### config.mk
export PLATFORM = ihp-sg13g2
export DESIGN_NAME = univ_shift_reg
export DESIGN_NICKNAME = d
export VERILOG_FILES = /design/src/rtl/shift_pkg.sv /design/src/rtl/univ_shift_next.sv /design/src/rtl/univ_shift_reg.sv
export SDC_FILE = /design/constraint.sdc
export NUM_CORES = 1
export LEC_CHECK = 0
export BUFFER_PORTS_ARGS = -buffer_cell sg13g2_buf_2
export CAP_MARGIN = 5
export CELL_PAD_IN_SITES_DETAIL_PLACEMENT = 1
export CELL_PAD_IN_SITES_GLOBAL_PLACEMENT = 1
export CORE_AREA = 20 20 83 86
export CTS_CLUSTER_DIAMETER = 40
export CTS_CLUSTER_SIZE = 5
export DETAILED_ROUTE_END_ITERATION = 12
export DIE_AREA = 0 0 103 106
export HOLD_SLACK_MARGIN = 0.08
export PLACE_DENSITY_LB_ADDON = 0.1
export SYNTH_ARGS = -nofsm -noshare
export SYNTH_HDL_FRONTEND = slang
export SYNTH_SLANG_ARGS = --single-unit
export TNS_END_PERCENT = 30
### constraint.sdc
create_clock -name clk -period 1.4 [get_ports clk]
set_input_delay 0.28 -clock clk [delete_from_list [all_inputs] [get_ports clk]]
set_output_delay 0.28 -clock clk [all_outputs]
set_load 0.1 [all_outputs]
### src/rtl/shift_pkg.sv
// Shared types and constants for the universal shift register.
package shift_pkg;

    localparam int SHIFT_MODE_W = 3;

    typedef enum logic [SHIFT_MODE_W-1:0] {
        HOLD = 3'b000,
        SHL  = 3'b001,
        SHR  = 3'b010,
        ROL  = 3'b011,
        ROR  = 3'b100,
        ASR  = 3'b101,
        LOAD = 3'b110,
        RSVD = 3'b111
    } shift_mode_e;

endpackage

### src/rtl/univ_shift_next.sv
// Next-state logic for the universal shift register: purely combinational.
// err flags the reserved mode so the register stage can pulse mode_err.
module univ_shift_next
    import shift_pkg::*;
#(
    parameter int WIDTH = 8
) (
    input  logic [WIDTH-1:0]        q,
    input  logic [SHIFT_MODE_W-1:0] mode,
    input  logic                    sin_l,
    input  logic                    sin_r,
    input  logic [WIDTH-1:0]        din,
    output logic [WIDTH-1:0]        nxt,
    output logic                    err
);

    // Select the next register value for the requested operation.
    always_comb begin
        nxt = q;
        err = 1'b0;
        case (shift_mode_e'(mode))
            HOLD:    nxt = q;
            SHL:     nxt = {q[WIDTH-2:0], sin_r};
            SHR:     nxt = {sin_l, q[WIDTH-1:1]};
            ROL:     nxt = {q[WIDTH-2:0], q[WIDTH-1]};
            ROR:     nxt = {q[0], q[WIDTH-1:1]};
            ASR:     nxt = {q[WIDTH-1], q[WIDTH-1:1]};
            LOAD:    nxt = din;
            RSVD: begin
                nxt = q;
                err = 1'b1;
            end
            default: nxt = q;
        endcase
    end

endmodule

### src/rtl/univ_shift_reg.sv
// Universal shift register: hold, shift, rotate, arithmetic shift, or load
// on each enabled edge. Async reset beats sync clear, which beats enable.
module univ_shift_reg
    import shift_pkg::*;
#(
    parameter int               WIDTH   = 8,
    parameter logic [WIDTH-1:0] RST_VAL = {WIDTH{1'b0}}
) (
    input  logic                    clk,
    input  logic                    rst,
    input  logic                    clr,
    input  logic                    en,
    input  logic [SHIFT_MODE_W-1:0] mode,
    input  logic                    sin_l,
    input  logic                    sin_r,
    input  logic [WIDTH-1:0]        din,
    output logic [WIDTH-1:0]        q,
    output logic                    sout_l,
    output logic                    sout_r,
    output logic                    mode_err
);

    logic [WIDTH-1:0] nxt;
    logic             err;

    univ_shift_next #(
        .WIDTH (WIDTH)
    ) u_next (
        .q     (q),
        .mode  (mode),
        .sin_l (sin_l),
        .sin_r (sin_r),
        .din   (din),
        .nxt   (nxt),
        .err   (err)
    );

    // State register with clr/en priority; mode_err is a one-cycle pulse.
    always_ff @(posedge clk or posedge rst) begin
        if (rst) begin
            q        <= RST_VAL;
            mode_err <= 1'b0;
        end else if (clr) begin
            q        <= RST_VAL;
            mode_err <= 1'b0;
        end else if (en) begin
            q        <= nxt;
            mode_err <= err;
        end else begin
            mode_err <= 1'b0;
        end
    end

    assign sout_l = q[WIDTH-1];
    assign sout_r = q[0];

endmodule

==> results.md, run 1 <==
* Layout Skew at 0.005381 ns
* Min cycle time layout at 0.9950 ns
* Internal power at 0.4529 mW
* RSZ-0062 raised after global routing: false
* Crit path max-delay family: compound AO/OA/AOI/OAI gates
* Vias per cell at 5.901
* YS warnings at 1
* Max-slew violations at 0
* Largest net degree at the start of global routing at 9
* Count of final setup violators at 0
* Worst path slowest cell: a221oi_1
* Post-DP HPWL at 2608 um
* First-pass GRT wire length at 4989 um
* Synthesized area per cell at 14.49 um^2
* Vias in the first global route at 784
* Synth area leaders: dfrbpq_1 (34%), mux2_1 (8.4%), nand3_1 (7.0%), o21ai_1 (6.3%), buf_8 (5.5%)
* R2R Setup Slk at 0.54 ns
* Worst vdd ir at 1297 uV
* Combinational Power Share at 0.236
* Initial antenna violation count at 0
* Final period util at 0.7107
* Synth unique cells at 24
* Share of the synthesized area in the top cell type at 0.3418
* Worst EP arrival at 1.04 ns
* Setup TNS at 0 ns
* CTS Buffer Depth at 2
* Sw frac at 0.2619
* Static leakage at 135.4 nW
* # rows at 16
* Die ar. at 10920 um^2
* Total number of vias at 714
* Mapped cell area at 1290 um^2
* Diodes inserted at 0
* Well Taps at 0
* Pins over their fanout limit at 0
* WP buf/inv at 2
* Final Hold Viols at 0
* Post-route cell area at 1517 um^2
* Post-synth top area cell: dfrbpq_1
* Max incr delay on CP at 0.15 ns
* CTS Hold Buffers Added at 0
* Final Non-Filler Cells at 121
* Max transition margin at 0.9056
* Post-CTS resize count at 0
* Cells after DPL at 117
* CP max FO at 8
* Maxcap violations at 0
* Layout area overhead at 17.58%
* Clk sinks at 9
* Clock Latency Late Sink at 0.16 ns
* Fmax at 1005 MHz
* Crit end category: flop
* Seq cells post-synth at 9
* Pre-antenna DRT Iters at 4
* Core area at 3774 um^2
* CTS buffer count at 3
* I/O Pins at 28
* Final WL at 3124 um
* Post-CTS setup buffer count at 0
* Syn_nets at 106
* Gr ovfl total at 0
* ANT nets after route at 0
* Chip height at 106 um
* Kind of critical path: in2reg
* Cell Area, Placed at 1484 um^2
* Syn Inst Count at 89
* Main synth FF type: dfrbpq_1
* Reg power frac at 0.599
* Pwr per Cell Area at 404.7 nW/um^2
* GRT Total Usage at 0.04113
* Worst-margin pin slew at 0.2368 ns
* Most used cell along the critical path: a21o_1
* Number of DRC markers in iteration 0 at 34
* Synth top cells by count: nand3_1 (10), dfrbpq_1 (9), o21ai_1 (9)
* CTS tree: done
* Util after Layout at 0.4019
* Clock-pin slew on the worst setup and hold paths at 0.06 ns
* CTS root buf: buf_2
* Total chip power at 0.6138 mW
* Post-route DRC at 0
* H-tree depth at 1
* Switching pwr at 0.1607 mW
* Seq/Total Area, Yosys at 0.3418
* Share of post-route cells with drive strength above 1 at 0.2562
* Hold Path Class: in2reg
* Placer Congestion at 0.5388
* Avg WL per Cell at 25.82 um
* Outcome: finished clean
* Starting Density at 0.3418
* Die X at 103 um
* Clock share of power at 0.165
* Port Buf Inserts at 27
* CP Data Required Time at 1.44 ns
* Most common cell in the netlist: nand3_1
* Critical-path cell list: buf_2 -> buf_1 -> nand2b_1 -> a21o_1 -> a221oi_1 -> a21o_1
* Post-layout nets at 139
* Crit start category: input pin
[registers in the layout, summed over array words and instances (netlist names)]
name / cells
q: 8
mode_err: 1
[stage by stage]
stage	hold slack [ns]	setup WS, ns
finish	0.2461	0.4050
global route	0.2358	0.3452
CTS	0.2437	0.4086
detailed placement	0.3202	0.2438
global placement	0.3289	0.2593
floorplan	0.3358	0.2217
[cell usage in the layout, fill, tap and decap left out, types with 4 or more instances in the layout]
cell type / Yosys / final
buf_2: 1 / 30
nand3_1: 10 / 10
inv_1: 8 / 9
o21ai_1: 9 / 9
dfrbpq_1: 9 / 9
buf_1: 2 / 8
mux2_1: 6 / 6
a21oi_1: 6 / 6
a21o_1: 5 / 5
nand2_1: 4 / 4
nand2b_1: 4 / 4
a221oi_1: 4 / 4
[cells by family after synthesis]
logic type | share of synthesized area
AOI/OAI and AO/OA | 0.2250
muxes | 0.08440
buffers and inverters | 0.1182
and+or+nand+nor | 0.2307
DFF | 0.3418
[layer usage]
| layer | vias up | track usage | routed length [um] | part of all wire |
|---|---|---|---|---|
| Metal1 | 386 | - | - | - |
| Metal2 | 324 | 0.1090 | 1735 | 0.56 |
| Metal3 | 4 | 0.06254 | 1365 | 0.44 |
| Metal4 | 0 | 0 | 23 | 0.0074 |
| Metal5 | - | 0 | 0 | 0 |
[area by class of cell]
cell class,instances,area (um^2)
inverters,8,43.55
fillers,292,2257
flip-flops and latches,9,440.9
clock inverters,1,5.443
clock buffers,3,27.22
repair buffers,35,303.0
multi-input cells,65,696.7
[worst paths after layout]
check / cells past startpoint / from / to
setup / recovery: 6 / mode[2] / q[4]$_DFFE_PP0P_
hold / removal: 2 / clr / q[7]$_DFFE_PP0P_
setup reg to reg: 4 / q[5]$_DFFE_PP0P_ / q[4]$_DFFE_PP0P_
hold reg to reg: 2 / q[1]$_DFFE_PP0P_ / q[1]$_DFFE_PP0P_
max in group asynchronous: 3 / rst / q[2]$_DFFE_PP0P_
min in group asynchronous: 2 / rst / mode_err$_DFF_PP0_
[power groups by stage]
stage	sequential [mW]	combinational [mW]	clock (mW)
final	0.368	0.145	0.101
after detailed placement	0.374	0.146	0
after floorplan	0.405	0.0783	0
after global routing	0.369	0.157	0.115
after global placement	0.374	0.145	0
after CTS	0.368	0.146	0.103
No activity file was read; power rests on OpenSTA's default activity.
==> run 2: changes to the inputs <==
--- a/config.mk
+++ b/config.mk
@@ -5,6 +5,7 @@
 export SDC_FILE = /design/constraint.sdc
 export NUM_CORES = 1
 export LEC_CHECK = 0
+export ABC_AREA = 1
 export BUFFER_PORTS_ARGS = -buffer_cell sg13g2_buf_2
 export CAP_MARGIN = 5
 export CELL_PAD_IN_SITES_DETAIL_PLACEMENT = 1
==> constraint.sdc (replaced) <==
create_clock -name clk -period 0.8 [get_ports clk]
set_input_delay 0.16 -clock clk [delete_from_list [all_inputs] [get_ports clk]]
set_output_delay 0.16 -clock clk [all_outputs]
set_load 0.1 [all_outputs]
==> run 2 against run 1 <==
  * Clock skew fell by 0.0035 ns
  * Die area did not move
  * Hold slack got worse by 0.082 ns
  * Sequential power rose by 72%
  * Power rose by 70%
  * Global-route usage barely moved
  * Highest routed layer unchanged
  * Combinational power rose by 61%
  * Final cell count rose by 19%
  * Critical path type is now reg2out
==> results.md, run 2 <==
* Outcome: finished clean
* Share of post-route cells with drive strength above 1 at 0.3542 (+0.09797)
* Core area at 3774 um^2 (unchanged)
* Layout area overhead at 43.13%
* Post-layout nets at 162 (+17%)
* Synth unique cells at 16 (-33%)
* Vias per cell at 4.826 (-18%)
* Hold Path Class: in2reg
* Util after Layout at 0.4308 (+0.02885)
* Placer Congestion at 0.4907 (-8.9%)
* Pre-antenna DRT Iters at 4 (unchanged)
* Seq cells post-synth at 9 (unchanged)
* Post-route cell area at 1626 um^2 (+7.2%)
* Final period util at 0.9552
* Min cycle time layout at 0.7642 ns
* First-pass GRT wire length at 4809 um (-3.6%)
* GRT Total Usage at 0.04094 (-0.0001927)
* Post-DP HPWL at 2576 um (-1.2%)
* Vias in the first global route at 744 (-5.1%)
* Syn_nets at 113 (+6.6%)
* CTS buffer count at 3 (unchanged)
* I/O Pins at 28 (unchanged)
* CTS Hold Buffers Added at 0 (unchanged)
* Mapped cell area at 1136 um^2 (-12%)
* Max incr delay on CP at 0.22 ns (+0.07 ns)
* Worst-margin pin slew at 0.2146 ns (-0.02215 ns)
* Initial antenna violation count at 0 (unchanged)
* Cell Area, Placed at 1533 um^2 (+3.3%)
* Total number of vias at 695 (-2.7%)
* Crit path max-delay family: flip-flops
* Crit end category: output port
* Die X at 103 um (unchanged)
* Post-synth top area cell: dfrbpq_1
* Static leakage at 127.3 nW (-6.0%)
* CTS Buffer Depth at 2 (unchanged)
* Most frequent cells in the layout: nand2_1 (46), buf_2 (27), buf_1 (15), inv_1 (8)
* Main synth FF type: dfrbpq_1
* Clk sinks at 9 (unchanged)
* Reg with most FFs: q
* Max-slew violations at 0 (unchanged)
* Max transition margin at 0.9144 (+0.008834)
* Syn Inst Count at 96 (+7.9%)
* Chip height at 106 um (unchanged)
* CP Data Required Time at 0.64 ns (-0.80 ns)
* Kind of critical path: reg2out
* Layout Skew at 0.001913 ns (-0.003468 ns)
* Final WL at 3062 um (-2.0%)
* Worst vdd ir at 3509 uV (+170%)
* Commonest non-fill, non-tap cell in the layout: nand2_1
* # rows at 16 (unchanged)
* WP buf/inv at 1 (-1)
* Synthesized area per cell at 11.83 um^2 (-18%)
* Diodes inserted at 0 (unchanged)
* Synth top cells by count: nand2_1 (47), dfrbpq_1 (9), inv_1 (7)
* CTS root buf: buf_2
* Seq/Total Area, Yosys at 0.3882 (+0.04644)
* Pins over their fanout limit at 0 (unchanged)
* Crit start category: flop
* Biggest regs: q x8, mode_err x1
* Most common cell in the netlist: nand2_1
* Hold wc startpoint: clr
* Fmax at 1309 MHz
* Final Hold Viols at 0 (unchanged)
* Gr ovfl total at 0 (unchanged)
* Port Buf Inserts at 27 (unchanged)
* Critical-path cell list: buf_2
* Avg WL per Cell at 21.26 um (-18%)
* Share of the synthesized area in the top cell type at 0.3882 (+0.04644)
* Clock-pin slew on the worst setup and hold paths at 0.06 ns (about the same)
* Pwr per Cell Area at 643.2 nW/um^2 (+59%)
* Worst path slowest cell: dfrbpq_2
* Worst r2r src: q[0]$_DFFE_PP0P_
* RSZ-0062 raised after global routing: true
* Worst EP arrival at 0.60 ns (-0.44 ns)
* Crit path launch: q[7]$_DFFE_PP0P_
* CTS tree: done
* Starting Density at 0.3010 (-0.04087)
* Post-route DRC at 0 (unchanged)
* CP max FO at 5 (-3)
* Largest net degree at the start of global routing at 9 (unchanged)
* Well Taps at 0 (unchanged)
* Fin Hold WS at 0.1637 ns (-0.08243 ns)
* Maxcap violations at 0 (unchanged)
* Number of DRC markers in iteration 0 at 22 (-35%)
* YS warnings at 1 (unchanged)
* Clock Latency Late Sink at 0.16 ns (about the same)
* Fillers at 307 (+5.1%)
* Die ar. at 10920 um^2 (unchanged)
* ANT nets after route at 0 (unchanged)
* Max reg flops at 8 (unchanged)
* H-tree depth at 1 (unchanged)
* Synth area leaders: dfrbpq_1 (39%), nand2_1 (30%), nand2_2 (4.8%), a22oi_1 (4.8%), nand3_1 (4.0%)
* Count of final setup violators at 0 (unchanged)
-- run 2: cell types whose count changed in the layout (fill, tap and decap cells not counted), moves of 6 or more --
cell,previous run,this run
buf_1,8,15
nand2_2,0,6
o21ai_1,9,0
nand2_1,4,46
mux2_1,6,0
a21oi_1,6,0
-- run 2: final timing paths --
kind                                           end  slack [ns]  depth (start not counted)
max in group asynchronous       mode_err$_DFF_PP0_        0.39                          3
worst min register to register    q[6]$_DFFE_PP0P_        0.33                          2
worst min-delay path            mode_err$_DFF_PP0_        0.16                          2
min in group asynchronous         q[7]$_DFFE_PP0P_        0.21                          2
worst max register to register    q[7]$_DFFE_PP0P_        0.12                          7
worst max-delay path                        sout_l        0.04                          1
-- run 2: routing by layer --
layer | track usage | wire, um | part of all wire
Metal5 | 0 | 0 | 0
Metal3 | 0.06221 | 1225 | 0.40
Metal2 | 0.1085 | 1814 | 0.59
Metal4 | 0 | 23 | 0.0075
-- run 2: where the power goes --
group / switching (mW) / internal (mW)
clock network: 0.103 / 0.0784
registers: 0.00873 / 0.623
logic: 0.150 / 0.0831
-- run 2: layout make-up --
class,instances,area [um^2],share of cell area
Clock buffer,3,27.22,0.01674
Inverter,10,63.50,0.03906
Multi-Input combinational cell,75,636.9,0.3917
Timing Repair Buffer,46,446.3,0.2746
Sequential cell,9,446.3,0.2746
Clock inverter,1,5.443,0.003348
-- run 2: cell families (layout without fill, tap and decap cells) --
| logic type | count (synthesis) | after routing | share of synthesized area |
|---|---|---|---|
| AOI/OAI and AO/OA | 6 | 6 | 0.05575 |
| buffers and inverters | 12 | 60 | 0.06870 |
| DFF | 9 | 9 | 0.3882 |
| and+or+nand+nor | 69 | 69 | 0.4873 |
-- run 2: repair_timing --
action	in CTS	in global routing
gates resized for setup	1	7
setup buffers	0	1
setup endpoints to repair	1	9
hold endpoints to repair	0	0
-- run 2: through the flow --
step                      setup slack, ns  power [mW]   TNS, ns  cells
after floorplan                  -0.02355      0.7721   -0.1362     96
after global placement           -0.08009      0.8651   -0.5645    139
after detailed placement          -0.1071      0.8682   -0.7848    139
after CTS                        0.003911       1.048         0    143
after global routing             -0.01284       1.091  -0.01775    144
final                             0.03582       1.046         0    144
==> run 3: changes to the inputs <==
--- a/config.mk
+++ b/config.mk
@@ -10,14 +10,15 @@
 export CAP_MARGIN = 5
 export CELL_PAD_IN_SITES_DETAIL_PLACEMENT = 1
 export CELL_PAD_IN_SITES_GLOBAL_PLACEMENT = 1
-export CORE_AREA = 20 20 83 86
+export CORE_MARGIN = 20
+export CORE_UTILIZATION = 33
 export CTS_CLUSTER_DIAMETER = 40
 export CTS_CLUSTER_SIZE = 5
 export DETAILED_ROUTE_END_ITERATION = 12
-export DIE_AREA = 0 0 103 106
 export HOLD_SLACK_MARGIN = 0.08
 export PLACE_DENSITY_LB_ADDON = 0.1
 export SYNTH_ARGS = -nofsm -noshare
 export SYNTH_HDL_FRONTEND = slang
+export SYNTH_HIERARCHICAL = 1
 export SYNTH_SLANG_ARGS = --single-unit
 export TNS_END_PERCENT = 30
==> run 3 against run 2 <==
  * Combinational power grew 2%
  * Sequential share of layout area fell by 2.1 points
  * Register-to-register slack lost 0.07 ns
  * Power up 1.2%
  * Die area decreased by 2.1%
  * Global-route usage is 0.78 points higher
  * Maximum frequency decreased by 2.8%
  * Worst setup slack got worse by 0.022 ns
  * Critical path type unchanged
  * Highest routed layer unchanged
==> results.md, run 3 <==
* Post-synth top area cell: dfrbpq_1
* Kind of critical path: reg2out
* Min cycle time layout at 0.7861 ns (+0.02188 ns)
* GRT Total Usage at 0.04875 (+0.007812)
* R2R Setup Slk at 0.05 ns (-0.07 ns)
* Hold Crit Depth at 2 (unchanged)
* Cell Area, Placed at 1617 um^2 (+5.4%)
* Worst vdd ir at 6657 uV (+90%)
* Synth area leaders: dfrbpq_1 (33%), nand2_1 (21%), nand3_1 (16%), nor2b_1 (11%), buf_16 (3.4%)
* Fmax at 1272 MHz (-2.8%)
* Placer Congestion at 0.4927 (+0.41%)
* Chip height at 103.4 um (-2.5%)
* Pre-CTS setup slack at -0.1393 ns (-0.03224 ns)
* Vias per cell at 5.421 (+12%)
* Max incr delay on CP at 0.23 ns (about the same)
* Seq cells post-synth at 9 (unchanged)
* CP Data Required Time at 0.64 ns (about the same)
* CTS Hold Buffers Added at 0 (unchanged)
* Mapped cell area at 1326 um^2 (+17%)
* Clock Latency Late Sink at 0.16 ns (about the same)
* Worst path slowest cell: dfrbpq_2
* I/O Pins at 28 (unchanged)
* Port Buf Inserts at 27 (unchanged)
* Worst r2r src: q[0]$_DFFE_PP0P_
* Initial antenna violation count at 0 (unchanged)
* Max reg flops at 8 (unchanged)
* Gr ovfl total at 0 (unchanged)
* Crit path max-delay family: flip-flops
* Reg with most FFs: q
* Critical-path cell list: buf_2
* Well Taps at 0 (unchanged)
* Outcome: finished clean
* Synth unique cells at 17 (+1)
* Share of post-route cells with drive strength above 1 at 0.4145 (+0.06031)
* Final worst slack at 0.01394 ns (-0.02188 ns)
* Number of DRC markers in iteration 0 at 45 (+100%)
* Hold Path Class: in2reg
* Final WL at 3560 um (+16%)
* # rows at 16 (unchanged)
* Commonest non-fill, non-tap cell in the layout: nand2_1
* Syn Inst Count at 111 (+16%)
* Maxcap violations at 0 (unchanged)
* Share of the synthesized area in the top cell type at 0.3324 (-0.05582)
* Die ar. at 10690 um^2 (-2.1%)
* Crit start category: flop
* Starting Density at 0.3488 (+0.04780)
* CTS tree: done
* Final Hold Viols at 0 (unchanged)
* Layout Skew at 0.006227 ns (+0.004313 ns)
* Diodes inserted at 0 (unchanged)
* RSZ-0062 raised after global routing: true
* H-tree depth at 1 (unchanged)
* CTS buffer count at 3 (unchanged)
* Final period util at 0.9826 (+0.02735)
* CTS Buffer Depth at 2 (unchanged)
* ANT nets after route at 0 (unchanged)
* Post-route cell area at 1789 um^2 (+10%)
* Most common cell in the netlist: nand2_1
* Worst EP arrival at 0.63 ns (+0.03 ns)
* Worst R2R End: q[7]$_DFFE_PP0P_
* Largest net degree at the start of global routing at 9 (unchanged)
* Hold EP: mode_err$_DFF_PP0_
* Total number of vias at 824 (+19%)
* Max-slew violations at 0 (unchanged)
* Clk sinks at 9 (unchanged)
* Pre-antenna DRT Iters at 4 (unchanged)
* YS warnings at 4 (+3)
* Most frequent cells in the layout: nand2_1 (39), buf_2 (25), nand3_1 (24), buf_4 (10), nor2b_1 (10)
* Post-layout nets at 170 (+4.9%)
* WP buf/inv at 1 (unchanged)
* Main synth FF type: dfrbpq_1
* Synth top cells by count: nand2_1 (39), nand3_1 (24), nor2b_1 (16)
* Cells on worst reg2reg path at 8 (+1)
* First-pass GRT wire length at 5767 um (+20%)
* Crit end category: output port
* Synthesized area per cell at 11.95 um^2 (+0.99%)
* Pins over their fanout limit at 0 (unchanged)
* Count of final setup violators at 0 (unchanged)
* Total chip power at 1.058 mW (+1.2%)
* Clock-pin slew on the worst setup and hold paths at 0.06 ns (about the same)
* Max transition margin at 0.9142 (about the same)
* Static leakage at 119.1 nW (-6.5%)
* Core area at 3803 um^2 (+0.77%)
* Post-DP HPWL at 2862 um (+11%)
* Layout area overhead at 34.88%
* Biggest regs: q x8, mode_err x1
* Avg WL per Cell at 23.42 um (+10%)
* Seq/Total Area, Yosys at 0.3324 (-0.05582)
* CP max FO at 6 (+1)
* Die X at 103.4 um (+0.38%)
* Vias in the first global route at 866 (+16%)
* Syn_nets at 128 (+13%)
* Post-route DRC at 0 (unchanged)
* Worst-margin pin slew at 0.2152 ns (+0.0005822 ns)
* CTS root buf: buf_2
* Hold wc startpoint: en
* Pwr per Cell Area at 591.3 nW/um^2 (-8.1%)
run 3: cell types whose count changed in the layout (fill, tap and decap cells not counted), sizes merged, moves of 3 or more:
| cell | before | now |
|---|---|---|
| nand2 | 52 | 43 |
| nand3 | 5 | 24 |
| nor2b | 2 | 16 |
| buf | 49 | 44 |
| nor3 | 3 | 0 |
| a22oi | 5 | 0 |
| inv | 11 | 8 |
run 3: logic make-up after synthesis:
kind of cell | after synthesis | share of synthesized area
simple gates | 90 | 0.5732
buf+inv | 11 | 0.08755
flops | 9 | 0.3324
compound gates | 1 | 0.006840
run 3: final cells by class:
cell class                      instances  area, um^2
Sequential cell                         9       453.6
Multi-Input combinational cell         91       794.7
Clock inverter                          1       5.443
Fill cell                             307        2014
Timing Repair Buffer                   41       459.0
Clock buffer                            3       27.22
Inverter                                7       48.99
run 3: worst max path at each step:
stage | cells past startpoint | start | end
floorplan | 5 | q[2]$_DFFE_PP0P_ | q[3]$_DFFE_PP0P_
global placement | 8 | mode[0] | q[0]$_DFFE_PP0P_
detailed placement | 8 | mode[0] | q[1]$_DFFE_PP0P_
CTS | 1 | q[0]$_DFFE_PP0P_ | sout_r
global route | 1 | q[0]$_DFFE_PP0P_ | sout_r
finish | 1 | q[0]$_DFFE_PP0P_ | sout_r
run 3: per-stage QoR:
stage | instances | TNS (ns) | util | hold slack, ns
floorplan | 111 | -0.3572 | - | 0.3072
global placement | 144 | -0.8700 | 0.4251 | 0.3011
detailed placement | 144 | -0.9408 | 0.4251 | 0.3093
CTS | 148 | 0 | 0.4351 | 0.1764
global route | 152 | -0.1097 | 0.4704 | 0.1716
finish | 152 | 0 | 0.4704 | 0.1768
run 3: routing by layer:
| layer | vias up | track usage | routed length [um] |
|---|---|---|---|
| Metal1 | 440 | - | - |
| Metal2 | 378 | 0.1315 | 1949 |
| Metal3 | 6 | 0.07160 | 1585 |
| Metal4 | 0 | 0 | 25 |
| Metal5 | - | 0 | 0 |
run 3: power breakdown:
| part | switching, mW | internal [mW] |
|---|---|---|
| Combinational | 0.141 | 0.0961 |
| Clock | 0.108 | 0.0785 |
| Sequential | 0.0109 | 0.624 |
run 3: repair_timing:
item	4_1_cts	5_1_grt
resized for setup	1	18
setup endpoints to repair	1	17
setup buffers	0	4
pin swaps	0	4
